**src/rtl/lin_recur_gen.sv**
```systemverilog
// lin_recur_gen: sum of a tap-selected subset of the last ORDER terms,
// streamed over valid/ready, with term limit and wrap/saturate overflow.
module lin_recur_gen #(
  parameter int WIDTH = 32,
  parameter int ORDER = 3,
  parameter int CNT_W = 16,
  parameter bit SAT = 1'b0,
  parameter logic [ORDER-1:0] DEF_TAPS = 3'b011,
  parameter logic [ORDER*WIDTH-1:0] DEF_SEED = {32'd1, 64'd0},
  parameter bit AUTO_START = 1'b1
) (
  input  logic                   clk,
  input  logic                   reset,
  input  logic                   cfg_load,
  input  logic [ORDER-1:0]       cfg_taps,
  input  logic [ORDER*WIDTH-1:0] cfg_seed,
  input  logic [CNT_W-1:0]       cfg_limit,
  input  logic                   start,
  output logic                   out_valid,
  input  logic                   out_ready,
  output logic [WIDTH-1:0]       seq_o,
  output logic [CNT_W-1:0]       term_idx,
  output logic                   ovf,
  output logic                   busy,
  output logic                   done
);

  localparam int SW = WIDTH + $clog2(ORDER) + 1;

  typedef enum logic [1:0] {
    S_IDLE,
    S_RUN,
    S_DONE
  } state_t;

  state_t                 r_state;
  state_t                 w_next;
  logic [ORDER*WIDTH-1:0] r_hist;
  logic [ORDER*WIDTH-1:0] r_shadow;
  logic [ORDER-1:0]       r_taps;
  logic [CNT_W-1:0]       r_limit;
  logic [CNT_W-1:0]       r_idx;
  logic                   r_ovf;

  logic [SW-1:0]          w_sum;
  logic                   w_of;
  logic [CNT_W-1:0]       w_idx_nx;
  logic                   w_last;
  logic                   w_xfer;
  logic                   w_start;

  always_comb begin
    w_sum = '0;
    for (int k = 0; k < ORDER; k++) begin
      if (r_taps[k]) begin
        w_sum = w_sum + {{(SW-WIDTH){1'b0}}, r_hist[k*WIDTH +: WIDTH]};
      end
    end
  end

  assign w_of     = |w_sum[SW-1:WIDTH];
  assign seq_o    = (SAT && w_of) ? {WIDTH{1'b1}} : w_sum[WIDTH-1:0];
  assign w_idx_nx = r_idx + {{(CNT_W-1){1'b0}}, 1'b1};
  assign w_last   = (r_limit != '0) && (w_idx_nx == r_limit);
  assign w_xfer   = (r_state == S_RUN) && out_ready;
  assign w_start  = start && (r_state != S_RUN);

  assign out_valid = (r_state == S_RUN);
  assign busy      = (r_state == S_RUN);
  assign done      = (r_state == S_DONE);
  assign term_idx  = r_idx;
  assign ovf       = r_ovf;

  always_ff @(posedge clk) begin
    if (!reset) begin
      r_state <= AUTO_START ? S_RUN : S_IDLE;
    end else begin
      r_state <= w_next;
    end
  end

  always_comb begin
    w_next = r_state;
    if (cfg_load) begin
      w_next = S_IDLE;
    end else begin
      case (r_state)
        S_IDLE, S_DONE: if (start) w_next = S_RUN;
        S_RUN:          if (out_ready && w_last) w_next = S_DONE;
        default:        w_next = S_IDLE;
      endcase
    end
  end

  // cfg_load outranks start, which outranks a transfer
  always_ff @(posedge clk) begin
    if (!reset) begin
      r_hist   <= DEF_SEED;
      r_shadow <= DEF_SEED;
      r_taps   <= DEF_TAPS;
      r_limit  <= '0;
      r_idx    <= '0;
      r_ovf    <= 1'b0;
    end else if (cfg_load) begin
      r_hist   <= cfg_seed;
      r_shadow <= cfg_seed;
      r_taps   <= cfg_taps;
      r_limit  <= cfg_limit;
      r_idx    <= '0;
      r_ovf    <= 1'b0;
    end else if (w_start) begin
      r_hist <= r_shadow;
      r_idx  <= '0;
      r_ovf  <= 1'b0;
    end else if (w_xfer) begin
      r_hist <= {seq_o, r_hist[ORDER*WIDTH-1:WIDTH]};
      r_idx  <= w_idx_nx;
      r_ovf  <= r_ovf | w_of;
    end
  end

endmodule

```
**config.mk**
```make
export PLATFORM = ihp-sg13g2
export DESIGN_NAME = lin_recur_gen
export DESIGN_NICKNAME = d
export VERILOG_FILES = /design/src/rtl/lin_recur_gen.sv
export SDC_FILE = /design/constraint.sdc
export NUM_CORES = 1
export LEC_CHECK = 0
export BUFFER_PORTS_ARGS = -buffer_cell sg13g2_buf_2
export CAP_MARGIN = 0
export CORE_ASPECT_RATIO = 0.75
export CORE_MARGIN = 24
export CORE_UTILIZATION = 50
export CTS_CLUSTER_DIAMETER = 50
export DETAILED_ROUTE_END_ITERATION = 10
export MAX_ROUTING_LAYER = Metal4
export PLACE_DENSITY = 0.69
export SYNTH_ARGS = -nofsm -noshare
export SYNTH_HDL_FRONTEND = slang
export SYNTH_SLANG_ARGS = --single-unit
```
**constraint.sdc**
```tcl
create_clock -name clk -period 13.57 [get_ports clk]
set_input_delay 4.071 -clock clk [delete_from_list [all_inputs] [get_ports clk]]
set_output_delay 4.071 -clock clk [all_outputs]
set_load 0.02 [all_outputs]
```
**ihp-sg13g2_excerpts/config.mk**
```make
# From ihp-sg13g2/config.mk (excerpt)
# The design's config.mk overrides what is set with ?=.
export DONT_USE_CELLS += \
sg13g2_lgcp_1 \
sg13g2_sighold \
sg13g2_slgcp_1 \
sg13g2_dfrbp_2
export MIN_ROUTING_LAYER    ?= Metal2
export MAX_ROUTING_LAYER    ?= Metal5
```
**ihp-sg13g2_excerpts/tech.lef**
```lef
# From ihp-sg13g2/lef/sg13g2_tech.lef (excerpt)
LAYER Metal1
  TYPE ROUTING ;
  DIRECTION HORIZONTAL ;
  PITCH 0.42 ;
  WIDTH 0.16 ;
END Metal1
LAYER Metal2
  TYPE ROUTING ;
  DIRECTION VERTICAL ;
  PITCH 0.48 ;
  WIDTH 0.20 ;
END Metal2
LAYER Metal3
  TYPE ROUTING ;
  DIRECTION HORIZONTAL ;
  PITCH 0.42 ;
  WIDTH 0.20 ;
END Metal3
LAYER Metal4
  TYPE ROUTING ;
  DIRECTION VERTICAL ;
  PITCH 0.48 ;
  WIDTH 0.20 ;
END Metal4
LAYER Metal5
  TYPE ROUTING ;
  DIRECTION HORIZONTAL ;
  PITCH 0.42 ;
  WIDTH 0.20 ;
END Metal5
# From ihp-sg13g2/lef/sg13g2_stdcell.lef (excerpt)
SITE CoreSite
  CLASS CORE ;
  SIZE 0.48 BY 3.78 ;
END CoreSite
```
**ihp-sg13g2_excerpts/setRC.tcl**
```tcl
# From ihp-sg13g2/setRC.tcl (excerpt)
# kohm/um and pF/um, for estimates until the routed wires are extracted.
set_layer_rc -layer Metal2 -resistance 2.53519E-03 -capacitance 1.69121E-04
set_layer_rc -layer Metal3 -resistance 1.54329E-03 -capacitance 1.82832E-04
set_layer_rc -layer Metal4 -resistance 6.31424E-04 -capacitance 1.66454E-04
set_layer_rc -layer Metal5 -resistance 6.84051E-04 -capacitance 8.57431E-05
set_wire_rc -signal -resistance 2.07259E-03 -capacitance 1.73072E-04
set_wire_rc -clock -resistance 2.48603E-03 -capacitance 1.44812E-04
```
**ihp-sg13g2_excerpts/cells.lib**
```liberty
/* Excerpt of the cell library that the flow read, with its values unchanged. Cells: for some kinds
   of gate, the type with the most total area after synthesis (run 1). It also covers part of the
   worst setup path after layout (run 1). Some of that path's arcs have their delay table, with only
   the index points near the path's slews and loads. Everything else is left out. */
/* ihp-sg13g2/lib/sg13g2_stdcell_typ_1p20V_25C.lib */
library (sg13g2_stdcell_typ_1p20V_25C) {
  delay_model : table_lookup;
  capacitive_load_unit (1,pf);
  leakage_power_unit : "1pW";
  time_unit : "1ns";
  voltage_unit : "1V";
  nom_temperature : 25;
  nom_voltage : 1.2;
  operating_conditions (sg13g2_stdcell_typ_1p20V_25C) {
    process : 1;
    temperature : 25;
    voltage : 1.2;
  }
  lu_table_template (TIMING_DELAY_7x7ds1) {
    variable_1 : input_net_transition;
    variable_2 : total_output_net_capacitance;
  }
  cell (sg13g2_a21oi_1) {
    area : 9.072;
    cell_leakage_power : 114.477;
    pin (Y) {
      direction : "output";
      function : "!((A1*A2)+B1)";
      max_capacitance : 0.3;
    }
    pin (A1) {
      direction : "input";
      capacitance : 0.00301392;
    }
    pin (A2) {
      direction : "input";
      capacitance : 0.00304949;
    }
    pin (B1) {
      direction : "input";
      capacitance : 0.00287829;
    }
  }
  cell (sg13g2_a21oi_2) {
    area : 14.5152;
    pin (Y) {
      direction : "output";
      function : "!((A1*A2)+B1)";
      max_capacitance : 0.6;
      timing () {
        related_pin : "A1";
        timing_sense : negative_unate;
        timing_type : combinational;
        cell_rise (TIMING_DELAY_7x7ds1) {
          index_1 ("0.0186, 0.0966, 0.174");
          index_2 ("0.001, 0.0468");
          values ( \
            "0.0426892, 0.17852", \
            "0.0672979, 0.210893", \
            "0.0802396, 0.238021" \
          );
        }
      }
    }
    pin (A1) {
      direction : "input";
      capacitance : 0.00581304;
    }
    pin (A2) {
      direction : "input";
      capacitance : 0.00608028;
    }
    pin (B1) {
      direction : "input";
      capacitance : 0.00564011;
    }
  }
  cell (sg13g2_buf_1) {
    area : 7.2576;
    cell_leakage_power : 110.317;
    pin (X) {
      direction : "output";
      function : "A";
      max_capacitance : 0.3;
      timing () {
        related_pin : "A";
        timing_sense : positive_unate;
        timing_type : combinational;
        cell_rise (TIMING_DELAY_7x7ds1) {
          index_1 ("0.0966, 0.174, 0.3294");
          index_2 ("0.001, 0.0234, 0.039, 0.0648");
          values ( \
            "0.0829743, 0.149228, 0.192875, 0.26469", \
            "0.103788, 0.170779, 0.214343, 0.286279", \
            "0.132908, 0.202704, 0.246186, 0.317797" \
          );
        }
      }
    }
    pin (A) {
      direction : "input";
      capacitance : 0.00226339;
    }
  }
  cell (sg13g2_dfrbpq_1) {
    area : 48.9888;
    cell_leakage_power : 510.516;
    pin (Q) {
      direction : "output";
      function : "IQ";
      max_capacitance : 0.3;
      timing () {
        related_pin : "CLK";
        timing_sense : non_unate;
        timing_type : rising_edge;
        cell_rise (TIMING_DELAY_7x7ds1) {
          index_1 ("0.0186, 0.0966, 0.174");
          index_2 ("0.0234, 0.039, 0.0648");
          values ( \
            "0.221556, 0.264872, 0.336742", \
            "0.259702, 0.303134, 0.374646", \
            "0.28525, 0.328671, 0.400172" \
          );
        }
      }
    }
    pin (CLK) {
      direction : "input";
      capacitance : 0.00276968;
    }
    pin (D) {
      direction : "input";
      capacitance : 0.00141962;
    }
    pin (RESET_B) {
      direction : "input";
      capacitance : 0.00508666;
    }
    ff (IQ,IQN) {
      clear : "RESET_B'";
      clocked_on : "CLK";
      next_state : "D";
    }
  }
  cell (sg13g2_nand2_1) {
    area : 7.2576;
    cell_leakage_power : 81.2456;
    pin (Y) {
      direction : "output";
      function : "!(A*B)";
      max_capacitance : 0.3;
    }
    pin (A) {
      direction : "input";
      capacitance : 0.00288593;
    }
    pin (B) {
      direction : "input";
      capacitance : 0.00297812;
    }
  }
  cell (sg13g2_nand4_1) {
    area : 10.8864;
    pin (Y) {
      direction : "output";
      function : "!(A*B*C*D)";
      max_capacitance : 0.3;
      timing () {
        related_pin : "C";
        timing_sense : negative_unate;
        timing_type : combinational;
        cell_fall (TIMING_DELAY_7x7ds1) {
          index_1 ("0.0186, 0.0966, 0.174, 0.3294, 0.6408");
          index_2 ("0.001, 0.0234, 0.039");
          values ( \
            "0.0791897, 0.257114, 0.379621", \
            "0.10484, 0.287102, 0.410026", \
            "0.122763, 0.31317, 0.436788", \
            "0.149237, 0.359991, 0.487556", \
            "0.184844, 0.43981, 0.57861" \
          );
        }
      }
    }
    pin (A) {
      direction : "input";
      capacitance : 0.00287103;
    }
    pin (B) {
      direction : "input";
      capacitance : 0.00301034;
    }
    pin (C) {
      direction : "input";
      capacitance : 0.00302907;
    }
    pin (D) {
      direction : "input";
      capacitance : 0.00299934;
    }
  }
  cell (sg13g2_nor4_2) {
    area : 21.7728;
    pin (Y) {
      direction : "output";
      function : "!(A+B+C+D)";
      max_capacitance : 0.6;
      timing () {
        related_pin : "A";
        timing_sense : negative_unate;
        timing_type : combinational;
        cell_rise (TIMING_DELAY_7x7ds1) {
          index_1 ("0.0186, 0.0966");
          index_2 ("0.001, 0.0468");
          values ( \
            "0.111204, 0.386114", \
            "0.13666, 0.41212" \
          );
        }
      }
    }
    pin (A) {
      direction : "input";
      capacitance : 0.00575888;
    }
    pin (B) {
      direction : "input";
      capacitance : 0.00571716;
    }
    pin (C) {
      direction : "input";
      capacitance : 0.00567206;
    }
    pin (D) {
      direction : "input";
      capacitance : 0.00553397;
    }
  }
  cell (sg13g2_o21ai_1) {
    area : 9.072;
    cell_leakage_power : 126.64;
    pin (Y) {
      direction : "output";
      function : "!((A1+A2)*B1)";
      max_capacitance : 0.3;
      timing () {
        related_pin : "A2";
        timing_sense : negative_unate;
        timing_type : combinational;
        cell_rise (TIMING_DELAY_7x7ds1) {
          index_1 ("0.174, 0.3294");
          index_2 ("0.001, 0.0234");
          values ( \
            "0.108542, 0.286795", \
            "0.138326, 0.351492" \
          );
        }
      }
    }
    pin (A1) {
      direction : "input";
      capacitance : 0.00337155;
    }
    pin (A2) {
      direction : "input";
      capacitance : 0.0033406;
    }
    pin (B1) {
      direction : "input";
      capacitance : 0.00320963;
    }
  }
}
```
### Use of the excerpt's cells after synthesis (run 1)

Cells by type
* dfrbpq_1: number 230, area of all instances 11267.4 um^2
* a21oi_1: number 327, area of all instances 2966.5 um^2
* nand2_1: number 289, area of all instances 2097.4 um^2
* o21ai_1: number 211, area of all instances 1914.2 um^2
* buf_1: number 259, area of all instances 1879.7 um^2
* nand4_1: number 25, area of all instances 272.2 um^2
* nor4_2: number 4, area of all instances 87.1 um^2
* a21oi_2: number 5, area of all instances 72.6 um^2
* types not in the excerpt (31): number 1177, area of all instances 12377.0 um^2
* total: number 2527, area of all instances 32934.1 um^2

### Slew, load and delay along the final worst setup path (run 1)

Extracted parasitics: loads include the wires, and delays are computed at the effective capacitance, not at the whole load.

* path kind: flip-flop to output port
* clock arrival at the launching flip-flop: 0.2692 ns

Arcs
* dfrbpq_1: timing arc CLK -> Q, edges rise -> rise, wire delay to the input 0.0000 ns, input slew 0.0230 ns, fanout 7, load capacitance 0.0251 pF, cell delay 0.2284 ns, output arrival 0.4976 ns
* buf_1: timing arc A -> X, edges rise -> rise, wire delay to the input 0.0002 ns, input slew 0.1079 ns, fanout 6, load capacitance 0.0279 pF, cell delay 0.1647 ns, output arrival 0.6626 ns
* buf_1: timing arc A -> X, edges rise -> rise, wire delay to the input 0.0002 ns, input slew 0.1199 ns, fanout 6, load capacitance 0.0224 pF, cell delay 0.1525 ns, output arrival 0.8153 ns
* buf_1: timing arc A -> X, edges rise -> rise, wire delay to the input 0.0001 ns, input slew 0.0989 ns, fanout 7, load capacitance 0.0315 pF, cell delay 0.1722 ns, output arrival 0.9876 ns
* buf_1: timing arc A -> X, edges rise -> rise, wire delay to the input 0.0005 ns, input slew 0.1342 ns, fanout 7, load capacitance 0.0289 pF, cell delay 0.1748 ns, output arrival 1.1629 ns
* nand2_1: timing arc A -> Y, edges rise -> fall, wire delay to the input 0.0004 ns, input slew 0.1241 ns, fanout 4, load capacitance 0.0198 pF, cell delay 0.1588 ns, output arrival 1.3221 ns
* or3_1: timing arc C -> X, edges fall -> fall, wire delay to the input 0.0002 ns, input slew 0.1388 ns, fanout 1, load capacitance 0.0037 pF, cell delay 0.1630 ns, output arrival 1.4853 ns
* nand3_1: timing arc B -> Y, edges fall -> rise, wire delay to the input 0.0000 ns, input slew 0.0374 ns, fanout 1, load capacitance 0.0059 pF, cell delay 0.0510 ns, output arrival 1.5363 ns
* nand4_1: timing arc C -> Y, edges rise -> fall, wire delay to the input 0.0000 ns, input slew 0.0537 ns, fanout 7, load capacitance 0.0300 pF, cell delay 0.3224 ns, output arrival 1.8588 ns
* buf_1: timing arc A -> X, edges fall -> fall, wire delay to the input 0.0006 ns, input slew 0.3523 ns, fanout 8, load capacitance 0.0404 pF, cell delay 0.2354 ns, output arrival 2.0948 ns
* a21oi_2: timing arc A1 -> Y, edges fall -> rise, wire delay to the input 0.0008 ns, input slew 0.1324 ns, fanout 3, load capacitance 0.0150 pF, cell delay 0.1193 ns, output arrival 2.2149 ns
* mux2_1: timing arc S -> X, edges rise -> fall, wire delay to the input 0.0001 ns, input slew 0.1182 ns, fanout 1, load capacitance 0.0071 pF, cell delay 0.1960 ns, output arrival 2.4109 ns
* [... 5 more ...]
* a221oi_1: timing arc A1 -> Y, edges rise -> fall, wire delay to the input 0.0005 ns, input slew 0.2397 ns, fanout 6, load capacitance 0.0257 pF, cell delay 0.2687 ns, output arrival 3.5566 ns
* o21ai_1: timing arc A2 -> Y, edges fall -> rise, wire delay to the input 0.0004 ns, input slew 0.2133 ns, fanout 3, load capacitance 0.0155 pF, cell delay 0.2372 ns, output arrival 3.7942 ns
* nand4_1: timing arc C -> Y, edges rise -> fall, wire delay to the input 0.0003 ns, input slew 0.2032 ns, fanout 1, load capacitance 0.0084 pF, cell delay 0.1921 ns, output arrival 3.9866 ns
* a21oi_2: timing arc A1 -> Y, edges fall -> rise, wire delay to the input 0.0001 ns, input slew 0.1386 ns, fanout 2, load capacitance 0.0073 pF, cell delay 0.0950 ns, output arrival 4.0817 ns
* a22oi_1: timing arc B2 -> Y, edges rise -> fall, wire delay to the input 0.0000 ns, input slew 0.0596 ns, fanout 3, load capacitance 0.0143 pF, cell delay 0.1089 ns, output arrival 4.1906 ns
* nand3b_1: timing arc A_N -> Y, edges fall -> fall, wire delay to the input 0.0002 ns, input slew 0.1108 ns, fanout 3, load capacitance 0.0120 pF, cell delay 0.1792 ns, output arrival 4.3700 ns
* a221oi_1: timing arc A2 -> Y, edges fall -> rise, wire delay to the input 0.0001 ns, input slew 0.1252 ns, fanout 1, load capacitance 0.0088 pF, cell delay 0.2267 ns, output arrival 4.5968 ns
* nor2b_2: timing arc A -> Y, edges rise -> fall, wire delay to the input 0.0001 ns, input slew 0.1745 ns, fanout 2, load capacitance 0.0105 pF, cell delay 0.0718 ns, output arrival 4.6688 ns
* o21ai_1: timing arc A1 -> Y, edges fall -> rise, wire delay to the input 0.0001 ns, input slew 0.0493 ns, fanout 5, load capacitance 0.0280 pF, cell delay 0.2679 ns, output arrival 4.9367 ns
* a21oi_1: timing arc B1 -> Y, edges rise -> fall, wire delay to the input 0.0004 ns, input slew 0.2999 ns, fanout 1, load capacitance 0.0090 pF, cell delay 0.1135 ns, output arrival 5.0507 ns
* nor4_2: timing arc A -> Y, edges fall -> rise, wire delay to the input 0.0001 ns, input slew 0.0943 ns, fanout 1, load capacitance 0.0039 pF, cell delay 0.1533 ns, output arrival 5.2042 ns
* buf_2: timing arc A -> X, edges rise -> rise, wire delay to the input 0.0000 ns, input slew 0.0965 ns, fanout 1, load capacitance 0.0224 pF, cell delay 0.1266 ns, output arrival 5.3308 ns

* arrival: 5.3311 ns
* required time: 9.4990 ns
* setup slack: 4.1679 ns

==> flow_summary.toml, run 1 <==
[critical_path]
cp-end-kind = "output port"
slowest_delay_ns = 0.32
crit_arrival_ns = 5.33
cp_slowest_cell = "nand4_1"
cp_max_fo = 8
rr_startpoint = "r_taps[0]"
rr_worst_depth = 27
worstSetupStartpointType = "flop"
crit_path_frequent_cell = "buf_1"
path_class = "reg2out"
r2r_setup_slack_ns = 8.39
cp_data_required_time_ns = 9.50
regToRegEndpoint = "r_hist[95]"

[synth]
ys_types = 39
seq_area_frac_synth_pct = 34.2
synth_flop_cell = "dfrbpq_1"
synth_area_per_cell_um2 = 13.0
synthesis.area_um2 = 32900
synthCells = 2527
yosysWarnings = 1
synth_seq_cells = 230

[cells_and_area]
final_cell_mix = "a21oi_1, nand2_1, dfrbpq_1, tiehi"
final_common_cell = "a21oi_1"
fillCellCount = 3662
regArea_um2 = 11300
multiInputGateArea_um2 = 18500
antenna_cells = 0
final_nets = 2988
area_growth_pct = 14.1
drive_gt1_share_pct = 8.70
final_core_util_pct = 57.9

[route]
dr.pass1.iters = 5
drt_iter0_drc = 1186
drt-total-wl_um = 76900
route.detailed.drc = 0
ant_nets = 0
drt-vias-per-instance = 6.15
wl_per_cell_um = 26.6
vias = 17800

[floorplan]
die_y_um = 270
core_um2 = 64900
die_x_um = 344
rows = 58
tap_cells = 0
initial_core_util_pct = 50.7
dieArea_um2 = 93100
io_pins = 172

[clocking]
post_cts_resized = 0
cts_num_sinks = 230
cts_max_path_buffers = 3
clk_latency_ns = 0.27
tritoncts = "built"
cts_setup_buffers = 0
cts.clk_slew.worst_paths_ns = 0.02
cts_made_buffers = 47
cts_hold_buf = 0
root_buffer = "buf_16"
h-tree-depth = 3

[timing]
finalSetupTns_ns = 0
slew_violations = 0
hold_viol_final = 0
min_period_ns = 9.40
period_share_pct = 69.3
rsz0062_at_grt = "false"
relSlewSlack_pct = 82.7
max_slew.worst_pin.slew_ns = 0.434
finClkSkew_ns = 0.00683
setup_viol = 0
drv_fanout = 0
max_freq_mhz = 106

[pwr]
powerDensity_nw_per_um2 = 56.5
peakVddDrop_v = 0.00382
p_leak_nw = 1890

[grt]
grt_start_max_net_pins = 9
grt_first_pass_wirelength_um = 118000
grt_usage_pct = 14.6
antenna_found_initial = 0
overflow = 0
grt_pass1_vias = 17400

[placed_design]
port_buffers = 171
hpwl_um = 62300
gp_congestion = 0.666

[min_path]
min-delay-start = "r_shadow[8]"
whs_path_depth = 2
hp-class = "reg2reg"
hold_end = "r_shadow[8]"

[run]
maxCapViolations = 0

[outcome]
outcome = "finished, final reports clean"
-- worst max-delay path, delay by kind of cell (launching register included) --
| kind | cells | cell delay (ns) |
|---|---|---|
| compound gates | 10 | 1.70 |
| buf+inv | 6 | 1.02 |
| flops | 1 | 0.23 |
| mux | 1 | 0.20 |
| simple gates | 11 | 1.91 |
-- metrics by stage --
| step | hold WS, ns | power (mW) | std cells | setup WS, ns | area (um2) |
|---|---|---|---|---|---|
| after CTS | 0.303 | 2.12 | 2895 | 4.19 | 37600 |
| after global routing | 0.310 | 2.19 | 2895 | 3.71 | 37600 |
| final | 0.302 | 2.12 | 2895 | 4.17 | 37600 |
| after floorplan | 0.283 | 1.20 | 2756 | 5.93 | 34600 |
| after detailed placement | 0.296 | 1.28 | 2819 | 4.52 | 35000 |
| after global placement | 0.292 | 1.28 | 2819 | 4.85 | 35000 |
-- how the worst max path moves through the flow --
stage / start / endpoint / depth (start not counted)
floorplan: r_hist[32] / seq_o[31] / 31
global placement: r_taps[0] / seq_o[31] / 28
detailed placement: r_taps[0] / seq_o[31] / 28
CTS: r_taps[0] / seq_o[31] / 28
global route: r_taps[0] / seq_o[31] / 28
finish: r_taps[0] / seq_o[31] / 28
-- report_power, final --
part | total [mW] | internal (mW) | switching [mW]
combinational | 0.288 | 0.112 | 0.175
sequential | 0.993 | 0.964 | 0.0292
clock | 0.840 | 0.585 | 0.254
-- layout make-up --
type                            count  area share (%)
Timing Repair Buffer              382            8.20
Clock inverter                     21           0.381
Tie cell                          230            4.44
Sequential cell                   230            30.0
Multi-Input combinational cell   1890            49.2
Clock buffer                       55            6.52
Inverter                           87            1.26
-- kinds of logic (layout without fill, tap and decap cells) --
logic type | after synthesis | in the layout | synth area share, %
muxes | 66 | 66 | 3.76
DFF | 230 | 230 | 34.2
AOI/OAI and AO/OA | 646 | 646 | 19.1
xor gates and xnor gates | 121 | 121 | 5.33
buffers and inverters | 406 | 545 | 9.64
and+or+nand+nor | 1057 | 1057 | 27.9
other | 1 | 230 | 0.0220
-- Yosys cell counts (18+ instances only) --
master	count	area, um2
a21oi_1	327	2970
nand2_1	289	2100
buf_1	259	1880
dfrbpq_1	230	11300
o21ai_1	211	1910
nor2_1	175	1270
and2_1	156	1420
nand2b_1	151	1370
inv_1	87	474
xnor2_1	79	1150
nand3_1	66	599
mux2_1	64	1160
nor3_1	50	454
a221oi_1	44	639
xor2_1	42	610
a21o_1	36	457
buf_2	34	308
or2_1	29	263
nand4_1	25	272
a22oi_1	23	250
nor4_1	20	218
nor2b_1	19	172
and3_1	18	229
-- registers in the layout, indices dropped and copies added (netlist names) --
signal	count
r_limit	16
ovf	1
r_state	2
r_hist	96
term_idx	16
r_taps	3
r_shadow	96
-- routing by layer --
| layer | global-route usage (%) | routed length, um | vias up |
|---|---|---|---|
| Metal5 | - | 0 | - |
| Metal4 | 0.365 | 3820 | 0 |
| Metal3 | 16.4 | 32700 | 600 |
| Metal2 | 26.6 | 40400 | 8110 |
| Metal1 | - | - | 9100 |
(Power assumes the default switching activity.)
==> inputs of run 2 (changes only) <==
--- a/config.mk
+++ b/config.mk
@@ -13,7 +13,7 @@
 export CTS_CLUSTER_DIAMETER = 50
 export DETAILED_ROUTE_END_ITERATION = 10
 export MAX_ROUTING_LAYER = Metal4
-export PLACE_DENSITY = 0.69
+export PLACE_DENSITY = 0.72
 export SYNTH_ARGS = -nofsm -noshare
 export SYNTH_HDL_FRONTEND = slang
 export SYNTH_SLANG_ARGS = --single-unit
==> constraint.sdc (replaced) <==
create_clock -name clk -period 8.55 [get_ports clk]
set_input_delay 2.565 -clock clk [delete_from_list [all_inputs] [get_ports clk]]
set_output_delay 2.565 -clock clk [all_outputs]
set_load 0.02 [all_outputs]
==> flow_summary.toml, run 2 (synthesis results as in run 1) <==
[floorplan]
initial_core_util_pct = 50.7
die_y_um = 270
core_um2 = 64900
rows = 58
dieArea_um2 = 93100
io_pins = 172
die_x_um = 344
tap_cells = 0

[grt]
grt_pass1_vias = 17600
grt_start_max_net_pins = 9
grt_usage_pct = 14.4
overflow = 0
grt_first_pass_wirelength_um = 118000
antenna_found_initial = 0

[critical_path]
rr_worst_depth = 25
cp_data_required_time_ns = 5.99
cp_max_fo = 8
cp_top_family = "simple AND/OR/NAND/NOR gates"
worstSetupStartpointType = "flop"
path_depth = 26
cp-end-kind = "output port"
slowest_delay_ns = 0.35
crit_path_frequent_cell = "a221oi_1"
critPathBufInv = 4
path_class = "reg2out"
r2r_setup_slack_ns = 3.53
crit_end = "seq_o[31]"
worstSetupStartpoint = "r_taps[0]"
crit_arrival_ns = 5.19
cp_slowest_cell = "nand4_1"
regToRegEndpoint = "r_hist[95]"
rr_startpoint = "r_taps[0]"

[pwr]
peakVddDrop_v = 0.00153
p_leak_nw = 1890
powerDensity_nw_per_um2 = 90.5

[timing]
setup_viol = 0
drv_fanout = 0
max_freq_mhz = 129
relSlewSlack_pct = 76.5
rsz0062_at_grt = "false"
slew_violations = 0
min_period_ns = 7.75
hold_viol_final = 0
final.setup.worst_slack_ns = 0.798
max_slew.worst_pin.slew_ns = 0.589
period_share_pct = 90.7
finalSetupTns_ns = 0
finClkSkew_ns = 0.00811

[clocking]
clk_latency_ns = 0.27
cts_made_buffers = 49
h-tree-depth = 3
cts_hold_buf = 0
root_buffer = "buf_16"
cts_num_sinks = 230
cts_max_path_buffers = 3
cts.clk_slew.worst_paths_ns = 0.02
post_cts_resized = 0
tritoncts = "built"
cts_setup_buffers = 0

[route]
drt_iter0_drc = 1180
ant_nets = 0
drt-vias-per-instance = 6.20
wl_per_cell_um = 26.2
dr.pass1.iters = 5
drt-total-wl_um = 75700
route.metal3.wl_um = 31500
dr_wl_metal4_um = 4430
route.detailed.drc = 0
wl_metal2_um = 39700
vias = 17900
dr.max_layer_used = "Metal4"

[cells_and_area]
antenna_cells = 0
area_growth_pct = 14.3
final_cell_mix = "a21oi_1, nand2_1, dfrbpq_1, tiehi, o21ai_1"
final_common_cell = "a21oi_1"
drive_gt1_share_pct = 8.95
final_nets = 2989
final_area_um2 = 37600
reg_top3 = "r_hist x96, r_shadow x96"

[placed_design]
port_buffers = 171
place_ws_ns = 1.21
hpwl_um = 61500
gp_congestion = 0.646
placedInstanceArea_um2 = 35000

[outcome]
outcome = "finished, final reports clean"

[run]
maxCapViolations = 0

[min_path]
whs_path_depth = 2
hp-class = "reg2reg"
[run 2: changes by cell type in the layout (fill, tap and decap cells not counted)]
cell	previous run	this run
inv_1	100	92
inv_4	4	8
buf_8	2	5
buf_1	211	210
[run 2: worst min path at each step]
stage / start / end / slack, ns
floorplan: r_shadow[0] / r_shadow[0] / 0.28
global placement: r_shadow[45] / r_shadow[45] / 0.29
detailed placement: r_shadow[83] / r_shadow[83] / 0.30
CTS: r_shadow[44] / r_shadow[44] / 0.30
global route: r_shadow[58] / r_shadow[58] / 0.31
finish: r_shadow[27] / r_shadow[27] / 0.30
[run 2: stage by stage]
stage / util (%) / std cells / total power, mW / hold WS (ns)
floorplan: - / 2756 / 1.91 / 0.283
global placement: 53.9 / 2818 / 2.02 / 0.291
detailed placement: 53.9 / 2818 / 2.03 / 0.296
CTS: 58.0 / 2893 / 3.40 / 0.303
global route: 58.0 / 2893 / 3.51 / 0.313
finish: 58.0 / 2893 / 3.41 / 0.302
[run 2: area by class of cell]
cell class	count	area, um2
fillers	3678	27300
multi-input cells	1890	18500
flip-flops and latches	230	11300
repair buffers	381	3080
clock buffers	58	2520
tie cells	230	1670
inverters	87	474
clock inverters	17	143
[run 2: metal layers]
metal	GRT usage, %	vias to the layer above
Metal2	26.4	8155
Metal5	-	-
Metal1	-	9096
Metal3	15.8	687
Metal4	0.579	0
[run 2: where the power goes]
group	switching, mW	total (mW)	internal, mW
clock network	0.416	1.37	0.956
logic	0.279	0.457	0.178
registers	0.0452	1.57	1.53
total	0.740	3.41	2.66
[run 2: tightest hold or removal path: stages (launching register included)]
cell and delay, ns:
dfrbpq_1 0.17, nand2b_1 0.04, a21oi_1 0.06
==> inputs of run 3 (changes only) <==
--- a/config.mk
+++ b/config.mk
@@ -5,6 +5,7 @@
 export SDC_FILE = /design/constraint.sdc
 export NUM_CORES = 1
 export LEC_CHECK = 0
+export ABC_AREA = 1
 export BUFFER_PORTS_ARGS = -buffer_cell sg13g2_buf_2
 export CAP_MARGIN = 0
 export CORE_ASPECT_RATIO = 0.75
@@ -13,7 +14,7 @@
 export CTS_CLUSTER_DIAMETER = 50
 export DETAILED_ROUTE_END_ITERATION = 10
 export MAX_ROUTING_LAYER = Metal4
-export PLACE_DENSITY = 0.72
+export PLACE_DENSITY = 0.73
 export SYNTH_ARGS = -nofsm -noshare
 export SYNTH_HDL_FRONTEND = slang
 export SYNTH_SLANG_ARGS = --single-unit
==> flow_summary.toml, run 3 <==
[outcome]
outcome = "finished, final reports clean"

[timing]
finClkSkew_ns = 0.0105
hold_viol_final = 0
period_share_pct = 78.2
max_slew.worst_pin.slew_ns = 0.330
relSlewSlack_pct = 86.8
min_period_ns = 6.68
rsz0062_at_grt = "false"
max_freq_mhz = 150
finalSetupTns_ns = 0
setup_viol = 0
slew_violations = 0
drv_fanout = 0

[clocking]
post_cts_resized = 0
tritoncts = "built"
root_buffer = "buf_8"
cts.clk_slew.worst_paths_ns = 0.02
clk_latency_ns = 0.32
cts_made_buffers = 46
cts_max_path_buffers = 3
cts_hold_buf = 0
h-tree-depth = 3
cts_setup_buffers = 0
cts_num_sinks = 230

[floorplan]
io_pins = 172
die_x_um = 316
rows = 52
die_y_um = 249
dieArea_um2 = 78900
tap_cells = 0
initial_core_util_pct = 51.2
core_um2 = 52700

[synth]
yosysTopAreaCell = "dfrbpq_1"
synth_flop_cell = "dfrbpq_1"
synthDominantCellAreaShare_pct = 41.7
synthTopCellsByCount = "nand2_1, a21oi_1, dfrbpq_1"
synthCells = 2035
ys_types = 33
yosys-top-cells-area = "dfrbpq_1, nand2_1, a21oi_1, o21ai_1, nor2b_1"
synth_area_per_cell_um2 = 13.3
synthesis.area_um2 = 27000
seq_area_frac_synth_pct = 41.7
yosysWarnings = 1
synthMostInstantiatedCell = "nand2_1"
synth_seq_cells = 230

[critical_path]
rr_startpoint = "r_taps[0]"
cp-end-kind = "output port"
crit_arrival_ns = 4.12
path_class = "reg2out"
rr_worst_depth = 39
cp_slowest_cell = "buf_1"
cp_max_fo = 8
regToRegEndpoint = "r_hist[94]"
slowest_delay_ns = 0.20
r2r_setup_slack_ns = 4.64
cp_data_required_time_ns = 5.99
worstSetupStartpointType = "flop"

[placed_design]
gp_congestion = 0.605
port_buffers = 171
hpwl_um = 50600

[cells_and_area]
reg_top3 = "r_hist x96, r_shadow x96"
final_common_cell = "nand2_1"
area_growth_pct = 20.2
antenna_cells = 0
final_nets = 2634
drive_gt1_share_pct = 12.7
final_cell_mix = "nand2_1, a21oi_1, dfrbpq_1, tiehi, inv_1"

[pwr]
peakVddDrop_v = 0.00261
p_leak_nw = 1440
power.total_mw = 3.36
powerDensity_nw_per_um2 = 104

[route]
route.detailed.drc = 0
drt-total-wl_um = 61900
vias = 14400
drt_iter0_drc = 777
wl_per_cell_um = 24.5
drt-vias-per-instance = 5.67
ant_nets = 0
dr.pass1.iters = 6

[grt]
overflow = 0
grt_pass1_vias = 14800
antenna_found_initial = 0
grt_start_max_net_pins = 9
grt_first_pass_wirelength_um = 96200
grt_usage_pct = 14.0

[min_path]
min-delay-start = "ovf"
hold_end = "ovf"
whs_path_depth = 2
hp-class = "reg2reg"

[run]
maxCapViolations = 0
==> run 3: changes by cell type after synthesis, moves of 67 or more <==
cell | before | now
and2_1 | 156 | 4
buf_1 | 259 | 101
a21oi_1 | 327 | 257
nor2b_1 | 19 | 117
nand2_2 | 1 | 68
inv_1 | 87 | 181
nand2_1 | 289 | 427
nand2b_1 | 151 | 11
==> run 3: how the worst max path moves through the flow <==
stage               startpoint         to  slack, ns  depth (start not counted)
floorplan            r_taps[0]  seq_o[30]       2.96                         38
global placement     r_taps[0]  seq_o[30]       2.47                         38
detailed placement   r_taps[0]  seq_o[30]       2.24                         38
CTS                  r_taps[0]  seq_o[30]       1.86                         38
global route         r_taps[0]  seq_o[30]       1.46                         38
finish               r_taps[0]  seq_o[30]       1.87                         38
==> run 3: power breakdown <==
group	internal, mW	switching, mW
Clock	0.877	0.386
Sequential	1.55	0.0293
Combinational	0.180	0.341
Total	2.60	0.756
==> run 3: area by class of cell <==
cell class	instances	area (um2)
Fill cell	2881	20300
Inverter	188	1040
Timing Repair Buffer	328	2690
Clock inverter	10	67.1
Clock buffer	57	2350
Tie cell	230	1670
Multi-Input combinational cell	1490	13400
Sequential cell	230	11300
==> run 3: cells by family after synthesis <==
logic type      synth area share [%]
simple gates                    27.0
compound gates                  19.2
buf+inv                         8.73
flops                           41.7
xor+xnor                        3.28
mux                           0.0671
other cells                   0.0269
==> run 3: worst max-delay path: cells and delay by family, from the launching register on <==
kind | cells | cell delay (ns)
XOR/XNOR | 1 | 0.11
AO/OA/AOI/OAI | 1 | 0.11
AND/OR/NAND/NOR | 33 | 2.92
buffers and inverters | 3 | 0.50
flip-flops | 1 | 0.19
==> run 3: routing by layer <==
layer	routed length, um	global-route usage [%]	up-vias
Metal3	28800	17.5	291
Metal1	-	-	7631
Metal4	1650	0.173	0
Metal5	0	-	-
Metal2	31500	23.4	6442
==> run 3: per-stage QoR <==
stage / cells / setup WS, ns / instance area (um2) / hold WS (ns) / util [%]
after floorplan: 2264 / 2.96 / 28700 / 0.280 / -
after detailed placement: 2466 / 2.24 / 30100 / 0.297 / 57.0
final: 2533 / 1.87 / 32500 / 0.299 / 61.6
after CTS: 2533 / 1.86 / 32500 / 0.305 / 61.6
after global routing: 2533 / 1.46 / 32500 / 0.318 / 61.6
after global placement: 2466 / 2.47 / 30100 / 0.287 / 57.0
